Note: the PDK is modified. The flow below ran on IHP SG13G2 with a modified .lib file, in which the cells' delays, pin capacitances and power were randomly rescaled. The results are therefore not those of the original IHP SG13G2. The other PDK files (.lef, .gds, wire RC) are unchanged.

**src/rtl/fp32_pkg.sv**
```systemverilog
// FP32 field helpers and constants shared by the dot-product PE and its adder.
// Subnormals are treated as zero everywhere (flush-to-zero arithmetic).
package fp32_pkg;

    localparam int EXP_W = 8;
    localparam int MAN_W = 23;
    localparam int BIAS  = 127;

    localparam logic [31:0] FP_QNAN    = 32'h7FC00000;
    localparam logic [31:0] FP_POS_INF = 32'h7F800000;

    function automatic logic fp_sign(input logic [31:0] v);
        return v[31];
    endfunction

    function automatic logic [EXP_W-1:0] fp_exp(input logic [31:0] v);
        return v[30:23];
    endfunction

    function automatic logic [MAN_W-1:0] fp_man(input logic [31:0] v);
        return v[22:0];
    endfunction

    function automatic logic is_nan(input logic [31:0] v);
        return (fp_exp(v) == 8'hFF) && (fp_man(v) != 23'd0);
    endfunction

    function automatic logic is_inf(input logic [31:0] v);
        return (fp_exp(v) == 8'hFF) && (fp_man(v) == 23'd0);
    endfunction

    // A zero exponent field is zero or subnormal; both behave as signed zero.
    function automatic logic is_zero(input logic [31:0] v);
        return fp_exp(v) == 8'd0;
    endfunction

endpackage

```
**src/rtl/fp32_add.sv**
```systemverilog
// Combinational FP32 adder: align, add/subtract, normalize, round-to-nearest-even,
// flush-to-zero, and IEEE special-value handling with a canonical quiet NaN.
module fp32_add
    import fp32_pkg::*;
(
    input  logic [31:0] x,
    input  logic [31:0] y,
    output logic [31:0] sum
);

    // m holds a normalized significand with bit 26 as the hidden one, then
    // guard, round and sticky bits; e is the unbiased-range biased exponent.
    function automatic logic [31:0] round_pack(input logic sgn,
                                               input logic signed [9:0] e,
                                               input logic [26:0] m);
        logic              inc;
        logic [24:0]       r;
        logic signed [9:0] e2;
        logic [22:0]       frac;
        inc = m[2] & (m[1] | m[0] | m[3]);
        r   = {1'b0, m[26:3]} + {24'd0, inc};
        if (r[24]) begin
            e2   = e + 10'sd1;
            frac = 23'd0;
        end else begin
            e2   = e;
            frac = r[22:0];
        end
        if (e2 >= 10'sd255)
            return {sgn, 8'hFF, 23'd0};
        else if (e2 <= 10'sd0)
            return {sgn, 31'd0};
        else
            return {sgn, e2[7:0], frac};
    endfunction

    function automatic logic [4:0] lzc27(input logic [26:0] v);
        logic [4:0] n;
        logic       found;
        n     = 5'd0;
        found = 1'b0;
        for (int i = 26; i >= 0; i--) begin
            if (!found) begin
                if (v[i]) found = 1'b1;
                else      n     = n + 5'd1;
            end
        end
        return n;
    endfunction

    logic [31:0]       big;
    logic [30:0]       sml;
    logic [7:0]        d;
    logic [53:0]       ext;
    logic [26:0]       bm;
    logic [26:0]       sm;
    logic [27:0]       s28;
    logic [26:0]       diff;
    logic [4:0]        lz;
    logic [26:0]       m_norm;
    logic signed [9:0] e_norm;
    logic [31:0]       norm_res;

    // Finite nonzero path: the larger magnitude keeps its sign, so a
    // subtraction never goes negative and needs no re-complement.
    always_comb begin
        big    = (y[30:0] > x[30:0]) ? y : x;
        sml    = (y[30:0] > x[30:0]) ? x[30:0] : y[30:0];
        d      = big[30:23] - sml[30:23];
        bm     = {1'b1, big[22:0], 3'b000};
        ext    = {1'b1, sml[22:0], 30'd0} >> d;
        // Beyond 26 places the smaller operand only contributes to sticky.
        sm     = (d > 8'd26) ? 27'd1 : {ext[53:28], ext[27] | (|ext[26:0])};
        s28    = {1'b0, bm} + {1'b0, sm};
        diff   = bm - sm;
        lz     = lzc27(diff);
        m_norm = bm;
        e_norm = $signed({2'b00, big[30:23]});
        if (x[31] == y[31]) begin
            if (s28[27]) begin
                m_norm = {s28[27:2], s28[1] | s28[0]};
                e_norm = $signed({2'b00, big[30:23]}) + 10'sd1;
            end else begin
                m_norm = s28[26:0];
            end
            norm_res = round_pack(big[31], e_norm, m_norm);
        end else if (diff == 27'd0) begin
            norm_res = 32'h0000_0000;
        end else begin
            m_norm   = diff << lz;
            e_norm   = $signed({2'b00, big[30:23]}) - $signed({5'd0, lz});
            norm_res = round_pack(big[31], e_norm, m_norm);
        end
    end

    // Special operands override the arithmetic path.
    always_comb begin
        if (is_nan(x) || is_nan(y))
            sum = FP_QNAN;
        else if (is_inf(x) && is_inf(y))
            sum = (x[31] != y[31]) ? FP_QNAN : x;
        else if (is_inf(x))
            sum = x;
        else if (is_inf(y))
            sum = y;
        else if (is_zero(x) && is_zero(y))
            sum = {x[31] & y[31], 31'd0};
        else if (is_zero(x))
            sum = y;
        else if (is_zero(y))
            sum = x;
        else
            sum = norm_res;
    end

endmodule

```
**src/rtl/pe_no_fifo.sv**
```systemverilog
// FP32 dot-product processing element for a matrix-multiplier array.
// Three register stages: multiply, accumulate, result hold. One pair per cycle.
module pe_no_fifo
    import fp32_pkg::*;
(
    input  logic        clk,
    input  logic        rst_n,
    input  logic        start,
    input  logic        valid_in,
    input  logic        last,
    input  logic [31:0] a,
    input  logic [31:0] b,
    output logic [31:0] c,
    output logic        output_valid
);

    // Same significand layout as the adder: bit 26 hidden one, then G/R/S.
    function automatic logic [31:0] round_pack(input logic sgn,
                                               input logic signed [9:0] e,
                                               input logic [26:0] m);
        logic              inc;
        logic [24:0]       r;
        logic signed [9:0] e2;
        logic [22:0]       frac;
        inc = m[2] & (m[1] | m[0] | m[3]);
        r   = {1'b0, m[26:3]} + {24'd0, inc};
        if (r[24]) begin
            e2   = e + 10'sd1;
            frac = 23'd0;
        end else begin
            e2   = e;
            frac = r[22:0];
        end
        if (e2 >= 10'sd255)
            return {sgn, 8'hFF, 23'd0};
        else if (e2 <= 10'sd0)
            return {sgn, 31'd0};
        else
            return {sgn, e2[7:0], frac};
    endfunction

    logic              psign_p0;
    logic [47:0]       mprod_p0;
    logic signed [9:0] mexp_p0;
    logic [26:0]       mman_p0;
    logic [31:0]       prod_p0;

    logic [31:0]       prod_p1;
    logic              vld_p1;
    logic              start_p1;
    logic              last_p1;
    logic [31:0]       sum_p1;

    logic [31:0]       acc_p2;
    logic              fin_p2;

    // FP32 multiply: 24x24 significand product, exponent add, round, specials.
    always_comb begin
        psign_p0 = a[31] ^ b[31];
        mprod_p0 = {24'd0, 1'b1, fp_man(a)} * {24'd0, 1'b1, fp_man(b)};
        mexp_p0  = $signed({2'b00, fp_exp(a)}) + $signed({2'b00, fp_exp(b)}) - 10'sd127;
        if (mprod_p0[47]) begin
            mman_p0 = {mprod_p0[47:22], |mprod_p0[21:0]};
            mexp_p0 = mexp_p0 + 10'sd1;
        end else begin
            mman_p0 = {mprod_p0[46:21], |mprod_p0[20:0]};
        end
        if (is_nan(a) || is_nan(b))
            prod_p0 = FP_QNAN;
        else if (is_inf(a) || is_inf(b))
            prod_p0 = (is_zero(a) || is_zero(b)) ? FP_QNAN : {psign_p0, 8'hFF, 23'd0};
        else if (is_zero(a) || is_zero(b))
            prod_p0 = {psign_p0, 31'd0};
        else
            prod_p0 = round_pack(psign_p0, mexp_p0, mman_p0);
    end

    fp32_add u_add (
        .x   (acc_p2),
        .y   (prod_p1),
        .sum (sum_p1)
    );

    // Stage 1: register the product with its qualified control bits.
    always_ff @(posedge clk or negedge rst_n) begin
        if (!rst_n) begin
            prod_p1  <= 32'd0;
            vld_p1   <= 1'b0;
            start_p1 <= 1'b0;
            last_p1  <= 1'b0;
        end else begin
            prod_p1  <= prod_p0;
            vld_p1   <= valid_in;
            start_p1 <= valid_in & start;
            last_p1  <= valid_in & last;
        end
    end

    // Stage 2: accumulate; a start term replaces the running sum outright.
    always_ff @(posedge clk or negedge rst_n) begin
        if (!rst_n) begin
            acc_p2 <= 32'd0;
            fin_p2 <= 1'b0;
        end else begin
            if (vld_p1)
                acc_p2 <= start_p1 ? prod_p1 : sum_p1;
            fin_p2 <= vld_p1 & last_p1;
        end
    end

    // Stage 3: publish a finished sum; a new start drops valid unless a result lands.
    always_ff @(posedge clk or negedge rst_n) begin
        if (!rst_n) begin
            c            <= 32'd0;
            output_valid <= 1'b0;
        end else if (fin_p2) begin
            c            <= acc_p2;
            output_valid <= 1'b1;
        end else if (valid_in && start) begin
            output_valid <= 1'b0;
        end
    end

endmodule

```
**config.mk**
```make
export PLATFORM = ihp-sg13g2
export DESIGN_NAME = pe_no_fifo
export DESIGN_NICKNAME = d
export VERILOG_FILES = /design/src/rtl/fp32_pkg.sv /design/src/rtl/fp32_add.sv /design/src/rtl/pe_no_fifo.sv
export SDC_FILE = /design/constraint.sdc
export NUM_CORES = 2
export LEC_CHECK = 0
export BUFFER_PORTS_ARGS = -buffer_cell sg13g2_buf_2
export CORE_MARGIN = 25
export CORE_UTILIZATION = 45
export CTS_CLUSTER_SIZE = 4
export DETAILED_ROUTE_END_ITERATION = 10
export LIB_FILES = /design/modified/sg13g2_stdcell_typ_1p20V_25C.lib
export PLACE_DENSITY = 0.63
export SLEW_MARGIN = 15
export SYNTH_ARGS = -nofsm -noshare
export SYNTH_HDL_FRONTEND = slang
export SYNTH_SLANG_ARGS = --single-unit
```
**constraint.sdc**
```tcl
create_clock -name clk -period 14 [get_ports clk]
set_input_delay 1.4 -clock clk [delete_from_list [all_inputs] [get_ports clk]]
set_output_delay 1.4 -clock clk [all_outputs]
set_load 0.01 [all_outputs]
```
**ihp-sg13g2_excerpts/config.mk**
```make
# From ihp-sg13g2/config.mk (excerpt)
# The design's config.mk overrides what is set with ?=.
export DONT_USE_CELLS += \
sg13g2_lgcp_1 \
sg13g2_sighold \
sg13g2_slgcp_1 \
sg13g2_dfrbp_2
export CORE_MARGIN ?= 17.5
export PLACE_DENSITY ?= 0.65
export MIN_ROUTING_LAYER    ?= Metal2
export MAX_ROUTING_LAYER    ?= Metal5
```
**ihp-sg13g2_excerpts/tech.lef**
```lef
# From ihp-sg13g2/lef/sg13g2_tech.lef (excerpt)
LAYER Metal1
  TYPE ROUTING ;
  DIRECTION HORIZONTAL ;
  PITCH 0.42 ;
  WIDTH 0.16 ;
END Metal1
LAYER Metal2
  TYPE ROUTING ;
  DIRECTION VERTICAL ;
  PITCH 0.48 ;
  WIDTH 0.20 ;
END Metal2
LAYER Metal3
  TYPE ROUTING ;
  DIRECTION HORIZONTAL ;
  PITCH 0.42 ;
  WIDTH 0.20 ;
END Metal3
LAYER Metal4
  TYPE ROUTING ;
  DIRECTION VERTICAL ;
  PITCH 0.48 ;
  WIDTH 0.20 ;
END Metal4
LAYER Metal5
  TYPE ROUTING ;
  DIRECTION HORIZONTAL ;
  PITCH 0.42 ;
  WIDTH 0.20 ;
END Metal5
# From ihp-sg13g2/lef/sg13g2_stdcell.lef (excerpt)
SITE CoreSite
  CLASS CORE ;
  SIZE 0.48 BY 3.78 ;
END CoreSite
```
**ihp-sg13g2_excerpts/setRC.tcl**
```tcl
# From ihp-sg13g2/setRC.tcl (excerpt)
# Resistance in kohm and capacitance in pF, per um of wire. Final timing uses extracted values instead.
set_layer_rc -layer Metal2 -resistance 2.53519E-03 -capacitance 1.69121E-04
set_layer_rc -layer Metal3 -resistance 1.54329E-03 -capacitance 1.82832E-04
set_layer_rc -layer Metal4 -resistance 6.31424E-04 -capacitance 1.66454E-04
set_layer_rc -layer Metal5 -resistance 6.84051E-04 -capacitance 8.57431E-05
set_wire_rc -signal -resistance 2.07259E-03 -capacitance 1.73072E-04
set_wire_rc -clock -resistance 2.48603E-03 -capacitance 1.44812E-04
```
**ihp-sg13g2_excerpts/modified/cells.lib**
```liberty
/* Modified .lib (not the original IHP SG13G2 values) */
/* Excerpt of the modified library that the flow read. It holds, for a selection of cell families,
   the type with the most instances after synthesis. Some cells of the worst setup path after
   synthesis are included. Delay tables are given for some arcs of that path, cut to the rows and
   columns near its slews and loads. Of an arc's conditions, only those that set its delay on the
   path are kept. Further tables are examples, with their first few index points only. Everything
   else is left out. */
/* /design/modified/sg13g2_stdcell_typ_1p20V_25C.lib (modified) */
library (sg13g2_stdcell_typ_1p20V_25C) {
  delay_model : table_lookup;
  capacitive_load_unit (1,pf);
  leakage_power_unit : "1pW";
  time_unit : "1ns";
  voltage_unit : "1V";
  nom_voltage : 1.2;
  power_lut_template (POWER_7x7ds1) {
    variable_1 : input_transition_time;
    variable_2 : total_output_net_capacitance;
  }
  lu_table_template (TIMING_DELAY_7x7ds1) {
    variable_1 : input_net_transition;
    variable_2 : total_output_net_capacitance;
  }
  cell (sg13g2_a21o_1) {
    area : 12.7008;
    pin (X) {
      direction : "output";
      function : "((A1*A2)+B1)";
      timing () {
        related_pin : "A2";
        timing_sense : positive_unate;
        timing_type : combinational;
        when : "!B1";
        cell_rise (TIMING_DELAY_7x7ds1) {
          index_1 ("0.0186, 0.0966");
          index_2 ("0.001, 0.0234");
          values ( \
            "0.0685996, 0.125775", \
            "0.0955079, 0.153027" \
          );
        }
      }
    }
    pin (A1) {
      direction : "input";
      capacitance : 0.00255453;
      rise_capacitance : 0.00254738;
      fall_capacitance : 0.00256168;
    }
    pin (A2) {
      direction : "input";
      capacitance : 0.0026389;
      rise_capacitance : 0.00268031;
      fall_capacitance : 0.00259748;
    }
    pin (B1) {
      direction : "input";
      capacitance : 0.00247373;
      rise_capacitance : 0.0025342;
      fall_capacitance : 0.00241327;
    }
  }
  cell (sg13g2_a21oi_1) {
    area : 9.072;
    cell_leakage_power : 152.254;
    pin (Y) {
      direction : "output";
      function : "!((A1*A2)+B1)";
    }
    pin (A1) {
      direction : "input";
      capacitance : 0.00283308;
      rise_capacitance : 0.00280676;
      fall_capacitance : 0.0028594;
    }
    pin (A2) {
      direction : "input";
      capacitance : 0.00286652;
      rise_capacitance : 0.00291007;
      fall_capacitance : 0.00282297;
    }
    pin (B1) {
      direction : "input";
      capacitance : 0.00270559;
      rise_capacitance : 0.00277187;
      fall_capacitance : 0.00263932;
    }
  }
  cell (sg13g2_and2_1) {
    area : 9.072;
    cell_leakage_power : 155.499;
    pin (X) {
      direction : "output";
      function : "(A*B)";
      timing () {
        related_pin : "A";
        timing_sense : positive_unate;
        timing_type : combinational;
        cell_rise (TIMING_DELAY_7x7ds1) {
          index_1 ("0.0186, 0.0966, 0.174");
          index_2 ("0.001, 0.0234");
          values ( \
            "0.0563529, 0.11482", \
            "0.0837141, 0.143008", \
            "0.101669, 0.161666" \
          );
        }
      }
    }
    pin (A) {
      direction : "input";
      capacitance : 0.00226288;
      rise_capacitance : 0.00226449;
      fall_capacitance : 0.00226126;
    }
    pin (B) {
      direction : "input";
      capacitance : 0.00225715;
      rise_capacitance : 0.00230465;
      fall_capacitance : 0.00220964;
    }
  }
  cell (sg13g2_buf_1) {
    area : 7.2576;
    cell_leakage_power : 164.372;
    pin (X) {
      direction : "output";
      function : "A";
    }
    pin (A) {
      direction : "input";
      capacitance : 0.00210495;
      rise_capacitance : 0.00213224;
      fall_capacitance : 0.00207767;
    }
  }
  cell (sg13g2_buf_2) {
    area : 9.072;
    pin (X) {
      direction : "output";
      function : "A";
      timing () {
        related_pin : "A";
        timing_sense : positive_unate;
        timing_type : combinational;
        cell_rise (TIMING_DELAY_7x7ds1) {
          index_1 ("0.0186, 0.0966, 0.174");
          index_2 ("0.001, 0.0468");
          values ( \
            "0.0454153, 0.102224", \
            "0.0757418, 0.133426", \
            "0.0953637, 0.154247" \
          );
        }
      }
    }
    pin (A) {
      direction : "input";
      capacitance : 0.00243591;
      rise_capacitance : 0.00247659;
      fall_capacitance : 0.00239523;
    }
  }
  cell (sg13g2_dfrbpq_1) {
    area : 48.9888;
    cell_leakage_power : 597.304;
    pin (Q) {
      direction : "output";
      function : "IQ";
      timing () {
        related_pin : "CLK";
        timing_sense : non_unate;
        timing_type : rising_edge;
        cell_rise (TIMING_DELAY_7x7ds1) {
          index_1 ("0.0186, 0.0966");
          index_2 ("0.001, 0.0234, 0.039");
          values ( \
            "0.106292, 0.150658, 0.180113", \
            "0.13184, 0.176597, 0.206131" \
          );
        }
      }
    }
    pin (CLK) {
      direction : "input";
      capacitance : 0.00224344;
      rise_capacitance : 0.00240517;
      fall_capacitance : 0.00205475;
    }
    pin (D) {
      direction : "input";
      capacitance : 0.00114989;
      rise_capacitance : 0.00114172;
      fall_capacitance : 0.00115807;
    }
    pin (RESET_B) {
      direction : "input";
      capacitance : 0.00412019;
      rise_capacitance : 0.00412824;
      fall_capacitance : 0.00411349;
    }
    ff (IQ,IQN) {
      clear : "RESET_B'";
      clocked_on : "CLK";
      next_state : "D";
    }
  }
  cell (sg13g2_inv_1) {
    area : 5.4432;
    cell_leakage_power : 90.7246;
    pin (Y) {
      direction : "output";
      function : "!(A)";
      timing () {
        related_pin : "A";
        timing_sense : negative_unate;
        timing_type : combinational;
        cell_rise (TIMING_DELAY_7x7ds1) {
          index_1 ("0.0186, 0.0966, 0.174");
          index_2 ("0.001, 0.0234, 0.039");
          values ( \
            "0.0113106, 0.0466933, 0.0704754", \
            "0.0219084, 0.0700585, 0.0947881", \
            "0.0272026, 0.0885665, 0.11618" \
          );
        }
      }
    }
    pin (A) {
      direction : "input";
      capacitance : 0.00249468;
      rise_capacitance : 0.0025397;
      fall_capacitance : 0.00244967;
    }
  }
  cell (sg13g2_mux2_1) {
    area : 18.144;
    cell_leakage_power : 342.411;
    pin (X) {
      direction : "output";
      function : "(!S*A0)+(S*A1)";
      timing () {
        related_pin : "A0";
        timing_sense : positive_unate;
        timing_type : combinational;
        cell_rise (TIMING_DELAY_7x7ds1) {
          index_1 ("0.0186, 0.0966, 0.174");
          index_2 ("0.001, 0.0234");
          values ( \
            "0.0715415, 0.135491", \
            "0.103701, 0.167952", \
            "0.125585, 0.190644" \
          );
        }
      }
    }
    pin (A0) {
      direction : "input";
      capacitance : 0.00258591;
      rise_capacitance : 0.0026254;
      fall_capacitance : 0.00254641;
    }
    pin (A1) {
      direction : "input";
      capacitance : 0.00268269;
      rise_capacitance : 0.00272202;
      fall_capacitance : 0.00264336;
    }
    pin (S) {
      direction : "input";
      capacitance : 0.00469679;
      rise_capacitance : 0.00473983;
      fall_capacitance : 0.00465375;
    }
  }
  cell (sg13g2_nand2_1) {
    area : 7.2576;
    cell_leakage_power : 78.8082;
    pin (Y) {
      direction : "output";
      function : "!(A*B)";
      internal_power () {
        related_pin : "B";
        rise_power (POWER_7x7ds1) {
          index_1 ("0.0186, 0.0966, 0.174");
          index_2 ("0.001, 0.0234, 0.039");
          values ( \
            "0.00268541, 0.00288852, 0.00285454", \
            "0.0024754, 0.00270112, 0.00270827", \
            "0.00263556, 0.00261622, 0.00266731" \
          );
        }
      }
    }
    pin (A) {
      direction : "input";
      capacitance : 0.00308795;
      rise_capacitance : 0.00313257;
      fall_capacitance : 0.00304332;
    }
    pin (B) {
      direction : "input";
      capacitance : 0.00318659;
      rise_capacitance : 0.00331275;
      fall_capacitance : 0.00306041;
    }
  }
  cell (sg13g2_nand3b_1) {
    area : 12.7008;
    pin (Y) {
      direction : "output";
      function : "!(!A_N*B*C)";
      timing () {
        related_pin : "C";
        timing_sense : negative_unate;
        timing_type : combinational;
        cell_fall (TIMING_DELAY_7x7ds1) {
          index_1 ("0.0186, 0.0966");
          index_2 ("0.001, 0.0234");
          values ( \
            "0.0542112, 0.17668", \
            "0.0766995, 0.204256" \
          );
        }
      }
    }
    pin (A_N) {
      direction : "input";
      capacitance : 0.00237814;
      rise_capacitance : 0.0024102;
      fall_capacitance : 0.00234607;
    }
    pin (B) {
      direction : "input";
      capacitance : 0.00318121;
      rise_capacitance : 0.00329431;
      fall_capacitance : 0.0030681;
    }
    pin (C) {
      direction : "input";
      capacitance : 0.00319913;
      rise_capacitance : 0.00332893;
      fall_capacitance : 0.00306933;
    }
  }
  cell (sg13g2_nor2_1) {
    area : 7.2576;
    cell_leakage_power : 60.5342;
    pin (Y) {
      direction : "output";
      function : "!(A+B)";
      timing () {
        related_pin : "A";
        timing_sense : negative_unate;
        timing_type : combinational;
        cell_rise (TIMING_DELAY_7x7ds1) {
          index_1 ("0.0186, 0.0966, 0.174");
          index_2 ("0.001, 0.0234");
          values ( \
            "0.0276856, 0.114125", \
            "0.043303, 0.134666", \
            "0.0517889, 0.152589" \
          );
        }
      }
    }
    pin (A) {
      direction : "input";
      capacitance : 0.00285824;
      rise_capacitance : 0.00283145;
      fall_capacitance : 0.00288503;
    }
    pin (B) {
      direction : "input";
      capacitance : 0.00274392;
      rise_capacitance : 0.0028132;
      fall_capacitance : 0.00267462;
    }
  }
  cell (sg13g2_o21ai_1) {
    area : 9.072;
    cell_leakage_power : 170.964;
    pin (Y) {
      direction : "output";
      function : "!((A1+A2)*B1)";
      timing () {
        related_pin : "A1";
        timing_sense : negative_unate;
        timing_type : combinational;
        cell_rise (TIMING_DELAY_7x7ds1) {
          index_1 ("0.0186, 0.0966, 0.174");
          index_2 ("0.001, 0.0234, 0.039");
          values ( \
            "0.0534732, 0.178902, 0.264787", \
            "0.0762786, 0.204826, 0.290938", \
            "0.0911072, 0.227012, 0.313439" \
          );
        }
      }
      internal_power () {
        related_pin : "B1";
        rise_power (POWER_7x7ds1) {
          index_1 ("0.0186, 0.0966");
          index_2 ("0.001, 0.0234, 0.039");
          values ( \
            "0.00182971, 0.00238457, 0.00237633", \
            "0.00166401, 0.00212956, 0.00217166" \
          );
        }
      }
    }
    pin (A1) {
      direction : "input";
      capacitance : 0.00293325;
      rise_capacitance : 0.00301384;
      fall_capacitance : 0.00285266;
    }
    pin (A2) {
      direction : "input";
      capacitance : 0.00290632;
      rise_capacitance : 0.00306896;
      fall_capacitance : 0.00274368;
    }
    pin (B1) {
      direction : "input";
      capacitance : 0.00279238;
      rise_capacitance : 0.00287067;
      fall_capacitance : 0.00271409;
    }
  }
  cell (sg13g2_or2_1) {
    area : 9.072;
    cell_leakage_power : 148.215;
    pin (X) {
      direction : "output";
      function : "(A+B)";
    }
    pin (A) {
      direction : "input";
      capacitance : 0.00237;
      rise_capacitance : 0.00236093;
      fall_capacitance : 0.00237906;
    }
    pin (B) {
      direction : "input";
      capacitance : 0.00220524;
      rise_capacitance : 0.002255;
      fall_capacitance : 0.00215546;
    }
  }
  cell (sg13g2_or3_1) {
    area : 12.7008;
    pin (X) {
      direction : "output";
      function : "(A+B+C)";
      timing () {
        related_pin : "A";
        timing_sense : positive_unate;
        timing_type : combinational;
        cell_rise (TIMING_DELAY_7x7ds1) {
          index_1 ("0.0186, 0.0966");
          index_2 ("0.001, 0.0234");
          values ( \
            "0.0535818, 0.109724", \
            "0.0875169, 0.143986" \
          );
        }
      }
    }
    pin (A) {
      direction : "input";
      capacitance : 0.00249046;
      rise_capacitance : 0.00250062;
      fall_capacitance : 0.00248031;
    }
    pin (B) {
      direction : "input";
      capacitance : 0.00242652;
      rise_capacitance : 0.0024618;
      fall_capacitance : 0.00239124;
    }
    pin (C) {
      direction : "input";
      capacitance : 0.00230696;
      rise_capacitance : 0.00239941;
      fall_capacitance : 0.00221451;
    }
  }
  cell (sg13g2_xnor2_1) {
    area : 14.5152;
    cell_leakage_power : 169.447;
    pin (Y) {
      direction : "output";
      function : "!(A^B)";
      timing () {
        related_pin : "A";
        timing_sense : non_unate;
        timing_type : combinational;
        cell_rise (TIMING_DELAY_7x7ds1) {
          index_1 ("0.0186, 0.0966");
          index_2 ("0.001, 0.0234");
          values ( \
            "0.0288299, 0.0987999", \
            "0.043427, 0.115849" \
          );
        }
      }
      internal_power () {
        related_pin : "B";
        rise_power (POWER_7x7ds1) {
          index_1 ("0.0186, 0.0966");
          index_2 ("0.001, 0.0234, 0.039");
          values ( \
            "0.00811375, 0.00808003, 0.00789595", \
            "0.00776982, 0.00793062, 0.00789155" \
          );
        }
      }
    }
    pin (A) {
      direction : "input";
      capacitance : 0.00590288;
      rise_capacitance : 0.00593773;
      fall_capacitance : 0.00586803;
    }
    pin (B) {
      direction : "input";
      capacitance : 0.00534273;
      rise_capacitance : 0.00536509;
      fall_capacitance : 0.00532036;
    }
  }
}
```
(results with the modified .lib)
# ---- Yosys cells after proc, flatten, opt, wreduce, memory -nomap -nowiden
# Cells that the tools add are included.
dict set report op_classes {
  n_lt_le_gt_ge 8
  muxes 148
  n_eq_ne 9
  n_bitwise 16
  n_shift 2
  n_reduce_logical 33
  mul 1
  n_div 0
  add_sub_neg 40
}
# cell count
set op_table {}
lappend op_table {{32-bit two-way mux} 15}
lappend op_table {{5-bit two-way mux} 52}
lappend op_table {{31-bit two-way mux} 8}
lappend op_table {{5-bit by 1-bit adder with 5-bit output, second input constant} 25}
lappend op_table {{10-bit two-way mux} 12}
lappend op_table {{27-bit two-way mux} 4}
lappend op_table {{23-bit zero test} 4}
lappend op_table {{23-bit nonzero test} 4}
lappend op_table {{24-bit by 1-bit adder with 25-bit output} 3}
lappend op_table {{23-bit two-way mux} 3}
lappend op_table {{1-bit two-way mux} 54}
lappend op_table {{54-bit by 8-bit >> shifter with 54-bit output} 1}
lappend op_table {{24-bit by 24-bit multiplier with 48-bit output} 1}
lappend op_table {{10-bit by 2-bit adder with 10-bit output, second input constant} 4}
lappend op_table {{8-bit equality test, second input constant} 4}
lappend op_table {{8-bit zero test} 4}
lappend op_table {{31-bit greater-than comparator} 1}
lappend op_table {{10-bit by 9-bit greater-or-equal comparator with 1-bit output, second input constant} 3}
lappend op_table {{10-bit by 1-bit less-or-equal comparator with 1-bit output, second input constant} 3}
lappend op_table {{27-bit by 27-bit adder with 28-bit output} 1}
lappend op_table {{27-bit zero test} 1}
lappend op_table {{27-bit OR reduction} 1}
lappend op_table {{27-bit by 5-bit left shift with 27-bit output} 1}
lappend op_table {{27-bit subtractor} 1}
lappend op_table {{other kinds (20)} 47}
dict set report totals {
  inputBits 69
  elab_cells 265
  ramBits 0
  mem_bits_ro 0
  out_inout_bits 33
  memories 0
  register_bits 101
  latchBits 0
}

# ---- Longest topological paths before layout
dict set report logic_depth {
  ltp_word 108
  depth_mapped 68
  depth_no_buf 38
}

# ---- Cells and area by module
# From an unflattened synthesis, not the netlist that was laid out.
dict set report unflattened {
  hier_cells 9001
  hier_area_um2 97905.4
}
# module cells_each instances area_each_um2 seq_area_each_um2
set by_module_without_submodules {}
lappend by_module_without_submodules {pe_no_fifo 6279 1 69074.9 4947.9}
lappend by_module_without_submodules {fp32_add 2722 1 28830.5 0.0}

# ---- Worst setup path before layout
# Ideal clock, no wire load.
dict set report synth_path {
  path_type {input to register}
  startpoint {in a[7]}
  endpoint {reg prod_p1[10]}
  path_stages 55
  setup_time_ns 0.079
  t_arrival_ns 5.794
  n_path_buf 19
  slack_ns 8.127
  t_required_ns 13.921
  cell_sequence {buf_4 -> buf_8 -> buf_8 -> buf_4 -> buf_4 -> buf_4 -> buf_2 -> nand3b_1 -> a21oi_1 -> or3_1 -> a221oi_1 -> a221oi_1 -> buf_1 -> xor2_1 -> xnor2_1 -> a21oi_1 -> nor2_1 -> buf_1 -> [19 not listed] -> or4_1 -> buf_2 -> nor4_1 -> nand4_1 -> buf_2 -> nor3_1 -> buf_4 -> nand4_1 -> a221oi_1 -> buf_2 -> a21o_1 -> a21oi_1 -> a21o_1 -> a21oi_1 -> nand4_1 -> buf_4 -> buf_8 -> nor2_1}
}
dict set report synth_between {
  elab_chain_cells 17
  elab_cells_between_ends 28
  cone_classes {2 x add/sub; 1 x mul; 2 x order compare; 12 x mux; 3 x bitwise; 8 x reduce/logical}
}
# element line_no
set synth_lines {}
lappend synth_lines {{start, declared} pe_no_fifo.sv:11} ;# input logic [31:0] a,
lappend synth_lines {{24-bit by 24-bit multiplier with 48-bit output} pe_no_fifo.sv:60} ;# mprod_p0 = {24'd0, 1'b1, fp_man(a)} * {24'd0, 1'b1, fp_man(b)};
lappend synth_lines {{22-bit OR reduction or 21-bit OR reduction (tied branches)} {pe_no_fifo.sv:63, pe_no_fifo.sv:66}}
lappend synth_lines {{27-bit two-way mux} pe_no_fifo.sv:62} ;# if (mprod_p0[47]) begin
lappend synth_lines {{1-bit OR (2 in a row)} pe_no_fifo.sv:25} ;# inc = m[2] & (m[1] | m[0] | m[3]);
lappend synth_lines {{1-bit bitwise AND} pe_no_fifo.sv:25}
lappend synth_lines {{24-bit by 1-bit adder with 25-bit output} pe_no_fifo.sv:26} ;# r = {1'b0, m[26:3]} + {24'd0, inc};
lappend synth_lines {{10-bit two-way mux} pe_no_fifo.sv:27} ;# if (r[24]) begin
lappend synth_lines {{10-bit two-way mux} pe_no_fifo.sv:72} ;# else if (is_zero(a) || is_zero(b))
lappend synth_lines {{10-bit two-way mux} pe_no_fifo.sv:70} ;# else if (is_inf(a) || is_inf(b))
lappend synth_lines {{10-bit two-way mux} pe_no_fifo.sv:68} ;# if (is_nan(a) || is_nan(b))
lappend synth_lines {{10-bit by 1-bit less-or-equal comparator with 1-bit output} pe_no_fifo.sv:36} ;# else if (e2 <= 10'sd0)
lappend synth_lines {{31-bit two-way mux} pe_no_fifo.sv:36}
lappend synth_lines {{31-bit two-way mux} pe_no_fifo.sv:34} ;# if (e2 >= 10'sd255)
lappend synth_lines {{31-bit two-way mux} pe_no_fifo.sv:72}
lappend synth_lines {{32-bit two-way mux} pe_no_fifo.sv:70}
lappend synth_lines {{32-bit two-way mux *} pe_no_fifo.sv:68}
lappend synth_lines {{via prod_p0[10]} pe_no_fifo.sv:46} ;# logic [31:0] prod_p0;
lappend synth_lines {{end signal, assigned} pe_no_fifo.sv:92} ;# prod_p1 <= prod_p0;
lappend synth_lines {{end, declared} pe_no_fifo.sv:48} ;# logic [31:0] prod_p1;
# The timed path passes the listed nets; every way through them passes the cells marked *. The select of a mux whose other input is x is not followed.
# A chain may end at the register's enable or synchronous reset.

# ---- Final worst setup path
dict set report layout_path {
  startpoint {reg prod_p1[25]}
  endpoint {reg acc_p2[22]}
}
dict set report layout_between {
  elab_chain_cells 108
  elab_cells_between_ends 196
  cone_classes {35 x add/sub; 6 x order compare; 4 x eq/ne; 2 x shift; 132 x mux; 8 x bitwise; 9 x reduce/logical}
}
# element line_no
set layout_lines {}
lappend layout_lines {{31-bit greater-than comparator} {fp32_add.sv:67, fp32_add.sv:68}}
lappend layout_lines {{32-bit two-way mux or 31-bit two-way mux (tied branches)} {fp32_add.sv:67, fp32_add.sv:68}}
lappend layout_lines {{8-bit subtractor} fp32_add.sv:69} ;# d = big[30:23] - sml[30:23];
lappend layout_lines {{54-bit by 8-bit >> shifter with 54-bit output} fp32_add.sv:71} ;# ext = {1'b1, sml[22:0], 30'd0} >> d;
lappend layout_lines {{27-bit OR reduction} fp32_add.sv:73} ;# sm = (d > 8'd26) ? 27'd1 : {ext[53:28], ext[27] | (|ext[26:0])};
lappend layout_lines {{1-bit OR} fp32_add.sv:73}
lappend layout_lines {{27-bit two-way mux} fp32_add.sv:73}
lappend layout_lines {{27-bit subtractor} fp32_add.sv:75} ;# diff = bm - sm;
lappend layout_lines {{[92 not listed]} -}
lappend layout_lines {{32-bit two-way mux} fp32_add.sv:110} ;# else if (is_zero(y))
lappend layout_lines {{32-bit two-way mux} fp32_add.sv:108} ;# else if (is_zero(x))
lappend layout_lines {{32-bit two-way mux} fp32_add.sv:106} ;# else if (is_zero(x) && is_zero(y))
lappend layout_lines {{32-bit two-way mux} fp32_add.sv:104} ;# else if (is_inf(y))
lappend layout_lines {{32-bit two-way mux} fp32_add.sv:102} ;# else if (is_inf(x))
lappend layout_lines {{32-bit two-way mux} fp32_add.sv:100} ;# else if (is_inf(x) && is_inf(y))
lappend layout_lines {{32-bit two-way mux} fp32_add.sv:98} ;# if (is_nan(x) || is_nan(y))
lappend layout_lines {{32-bit two-way mux} pe_no_fifo.sv:106} ;# acc_p2 <= start_p1 ? prod_p1 : sum_p1;
lappend layout_lines {{end signal, assigned} pe_no_fifo.sv:106}
lappend layout_lines {{end, declared} pe_no_fifo.sv:54} ;# logic [31:0] acc_p2;
# Several ways; a longest one is shown, not always the timed one. The select of a mux whose other input is x is not followed.

# ---- The excerpt's cells in the synthesized netlist
# cell count area_um2
set synth_cell_usage {}
lappend synth_cell_usage {nand2_1 1172 8505.9}
lappend synth_cell_usage {xnor2_1 847 12294.4}
lappend synth_cell_usage {o21ai_1 760 6894.7}
lappend synth_cell_usage {buf_1 661 4797.3}
lappend synth_cell_usage {nor2_1 656 4761.0}
lappend synth_cell_usage {a21oi_1 636 5769.8}
lappend synth_cell_usage {buf_2 294 2667.2}
lappend synth_cell_usage {inv_1 259 1409.8}
lappend synth_cell_usage {and2_1 256 2322.4}
lappend synth_cell_usage {a21o_1 211 2679.9}
lappend synth_cell_usage {or2_1 192 1741.8}
lappend synth_cell_usage {mux2_1 120 2177.3}
lappend synth_cell_usage {dfrbpq_1 101 4947.9}
lappend synth_cell_usage {nand3b_1 67 851.0}
lappend synth_cell_usage {or3_1 53 673.1}
lappend synth_cell_usage {{other types (26)} 2260 27706.6}
lappend synth_cell_usage {total 8545 90199.9}

# ---- Cell delays on the worst setup path before layout
# Ideal clock, no wire load.
dict set report synth_launch {
  path_type {input to register}
  port_arrival_ns 1.4000
}
# cell arc edges input_transition_ns fanout load_cap_pF cell_delay_ns t_out_ns
set synth_path_arcs {}
lappend synth_path_arcs {buf_4 A->X rise->rise 0.0000 4 0.0177 0.0603 1.4603}
lappend synth_path_arcs {buf_8 A->X rise->rise 0.0278 10 0.0376 0.0605 1.5208}
lappend synth_path_arcs {buf_8 A->X rise->rise 0.0263 10 0.0308 0.0577 1.5785}
lappend synth_path_arcs {buf_4 A->X rise->rise 0.0235 10 0.0323 0.0803 1.6588}
lappend synth_path_arcs {buf_4 A->X rise->rise 0.0397 10 0.0309 0.0864 1.7452}
lappend synth_path_arcs {buf_4 A->X rise->rise 0.0390 10 0.0280 0.0842 1.8294}
lappend synth_path_arcs {buf_2 A->X rise->rise 0.0368 10 0.0294 0.0878 1.9172}
lappend synth_path_arcs {nand3b_1 C->Y rise->fall 0.0572 1 0.0028 0.0755 1.9927}
lappend synth_path_arcs {a21oi_1 A2->Y fall->rise 0.0495 1 0.0025 0.0608 2.0535}
lappend synth_path_arcs {or3_1 A->X rise->rise 0.0421 1 0.0029 0.0685 2.1220}
lappend synth_path_arcs {a221oi_1 A2->Y rise->fall 0.0208 2 0.0088 0.0736 2.1956}
lappend synth_path_arcs {a221oi_1 A1->Y fall->rise 0.0800 1 0.0021 0.1128 2.3085}
lappend synth_path_arcs {{[31 not listed]} - - - - - - -}
lappend synth_path_arcs {buf_4 A->X rise->rise 0.0574 9 0.0296 0.0933 4.8740}
lappend synth_path_arcs {nand4_1 A->Y rise->fall 0.0385 3 0.0087 0.1131 4.9871}
lappend synth_path_arcs {a221oi_1 A2->Y fall->rise 0.1213 1 0.0025 0.1367 5.1238}
lappend synth_path_arcs {buf_2 A->X rise->rise 0.0840 3 0.0076 0.0792 5.2030}
lappend synth_path_arcs {a21o_1 A2->X rise->rise 0.0248 1 0.0028 0.0753 5.2783}
lappend synth_path_arcs {a21oi_1 A1->Y rise->fall 0.0233 2 0.0050 0.0474 5.3257}
lappend synth_path_arcs {a21o_1 B1->X fall->fall 0.0408 1 0.0029 0.0848 5.4106}
lappend synth_path_arcs {a21oi_1 A1->Y fall->rise 0.0224 4 0.0123 0.0931 5.5037}
lappend synth_path_arcs {nand4_1 D->Y rise->fall 0.1052 1 0.0033 0.1165 5.6202}
lappend synth_path_arcs {buf_4 A->X fall->fall 0.0726 4 0.0209 0.0829 5.7030}
lappend synth_path_arcs {buf_8 A->X fall->fall 0.0264 10 0.0288 0.0620 5.7650}
lappend synth_path_arcs {nor2_1 A->Y fall->rise 0.0215 1 0.0011 0.0288 5.7939}
dict set report synth_capture {
  t_arrival_ns 5.7939
  t_required_ns 13.9209
  slack_ns 8.1270
}

(results with the modified .lib)
==> results.txt <==
initial core utilization: 45.3%
routed len/inst: 28.4 um
Synth top area share: 13.6%
most frequent cells in the layout: 1172 x nand2_1, 847 x xnor2_1, 760 x o21ai_1
top post-synthesis cells by area: xnor2_1 14%, nand2_1 9.4%, o21ai_1 7.6%
run status: complete, but fails checks
Worst Hold Margin: 0.190 ns
critical path startpoint: prod_p1[25]$_DFF_PN0_
pins over their fanout limit: 2
Seq cells post-synth: 101
DR vias: 56400
Nets: 8078
most common cell after layout, fill and taps aside: nand2_1
setup ws final: 6.23 ns
max_slew headroom: 78.5%
syn_area_per_cell: 10.6 um^2
share of post-route cells with drive strength above 1: 2.44%
Critical Path Source Type: flip-flop
hold_buf cts: 0
RSZ-0062 raised after global routing: no
DR pass1 iterations: 5
Hold/Removal Path Class: reg2reg
FMAX: 129 MHz
CTS Root Cell: buf_16
# rows: 118
Arrival @ worst endpoint: 7.84 ns
Final setup viols: 0
Worst Path Required: 14.08 ns
post-layout min period: 7.77 ns
Seq/Total Area, Yosys: 5.49%
gr ovfl total: 0
DIE HEIGHT: 498 um
width of the die: 498 um
DP Worst Slack: 6.25 ns
RR Endpoint: acc_p2[22]$_DFFE_PN0P_
Port Buf Inserts: 101
Worst Path Class, Setup: reg2reg
Num CTS Buffers: 17
CTS-repair resized insts: 0
Sink Count: 101
final hold viol count: 0
synth unique cells: 41
Setup TNS: 0 ns
drc violations: 0
Crit-path slowest cell: a221oi_1
fin. max-slew vios: 0
Synth area leader: xnor2_1
depth of the most critical reg-to-reg path: 43
core area: 199000 um^2
WL final: 228 mm
largest fanout on the critical path: 8
fillers: 13200
Yosys warning count: 1
mapped cell area: 90200 um^2
GRT Overall Usage: 11.3%
Cells after Synth: 8545
H-tree Lvls: 4
vias per cell: 7.03
die area: 248000 um^2
TritonCTS clock tree: built
P&R area growth vs syn: -7.11%
Most used DFF post-synth: dfrbpq_1
largest net degree at the start of global routing: 17
vias in the first global route: 52200
Clk pin slew, worst setup/hold paths: 0.02 ns
CP endpoint kind: flip-flop
critical path endpoint: acc_p2[22]$_DFFE_PN0P_
most frequent CP cell: a221oi_1
Crit path largest cell delay: 0.47 ns
Post-CTS Setup Bufs: 0
antenna violations before repair: 1
Fin Clk Skew: 0.00649 ns
first-pass GRT wire length: 346 mm
reg2reg setup slack: 6.23 ns
crit share post-route: 55.5%
Post-DP HPWL: 193 mm
worst-skew pair later-pin latency: 0.17 ns
Placer Congestion: 0.601
max cap viols: 0
clk buf depth: 2
Slew @ Worst Pin: 0.540 ns
Post-Syn Nets: 8614
Post-DRT Antenna Nets: 0
I/O pins: 102
failing checks: fanout limit
Iteration-0 DRC Markers: 4802
R2R Path Start: prod_p1[25]$_DFF_PN0_
TAP cells: 0
-- registers in the layout, indices dropped and copies added (netlist names) --
register / flops
acc_p2: 32
c: 32
prod_p1: 32
fin_p2: 1
last_p1: 1
output_valid: 1
start_p1: 1
vld_p1: 1
-- critical path: cells and delay by family, from the launching register on --
family          cells  cell delay (ns)
compound gates     19             3.60
xor+xnor            1             0.15
buf+inv             6             0.89
flops               1             0.18
mux                 1             0.18
simple gates       16             2.61
-- synth_stat cells (all sizes together) (184+ instances only) --
master  number
nor2       666
a21oi      650
inv        259
a22oi      222
nand2b     206
nand2     1179
buf       1250
nand3      280
xor2       326
o21ai      760
xnor2      847
a21o       215
nand4      184
and2       256
or2        192
-- layer usage --
layer   GRT usage [%]  up-vias  routed length (um)
Metal2           26.6    25800              104000
Metal1              -    27400                   -
Metal3           18.0     3013               99300
Metal4           1.36      131               23400
Metal5         0.0947        -                1310
-- how the worst min path moves through the flow --
stage                                 start               end  slack, ns  depth (start not counted)
after floorplan           last_p1$_DFF_PN0_  fin_p2$_DFF_PN0_       0.18                          1
after global placement    last_p1$_DFF_PN0_  fin_p2$_DFF_PN0_       0.18                          1
after detailed placement  last_p1$_DFF_PN0_  fin_p2$_DFF_PN0_       0.19                          1
after CTS                 last_p1$_DFF_PN0_  fin_p2$_DFF_PN0_       0.19                          1
after global routing      last_p1$_DFF_PN0_  fin_p2$_DFF_PN0_       0.19                          1
final                     last_p1$_DFF_PN0_  fin_p2$_DFF_PN0_       0.19                          1
-- cells by family after synthesis --
kind of cell	Yosys count	synth area share [%]
xor+xnor	1173	18.9
simple gates	3605	34.5
compound gates	2027	22.9
mux	130	2.80
flops	101	5.49
buf+inv	1509	15.4
-- metrics by stage --
| stage | area [um^2] | instances | util [%] |
|---|---|---|---|
| floorplan | 90200 | 8545 | - |
| global placement | 82900 | 7990 | 41.6 |
| detailed placement | 82900 | 7990 | 41.6 |
| CTS | 83800 | 8018 | 42.0 |
| global route | 83800 | 8021 | 42.0 |
| finish | 83800 | 8021 | 42.0 |
-- final cells by class --
type                            instances  area, um^2  share of cell area [%]
Multi-Input combinational cell       6935       71300                    85.1
Timing Repair Buffer                  695        5230                    6.24
Sequential cell                       101        4950                    5.90
Inverter                              259        1410                    1.68
Clock buffer                           28         871                    1.04
Antenna cell                            3        16.3                  0.0195
Power is not shown: default switching activity piles up to over one toggle a cycle in this logic, so the estimate is an artifact.
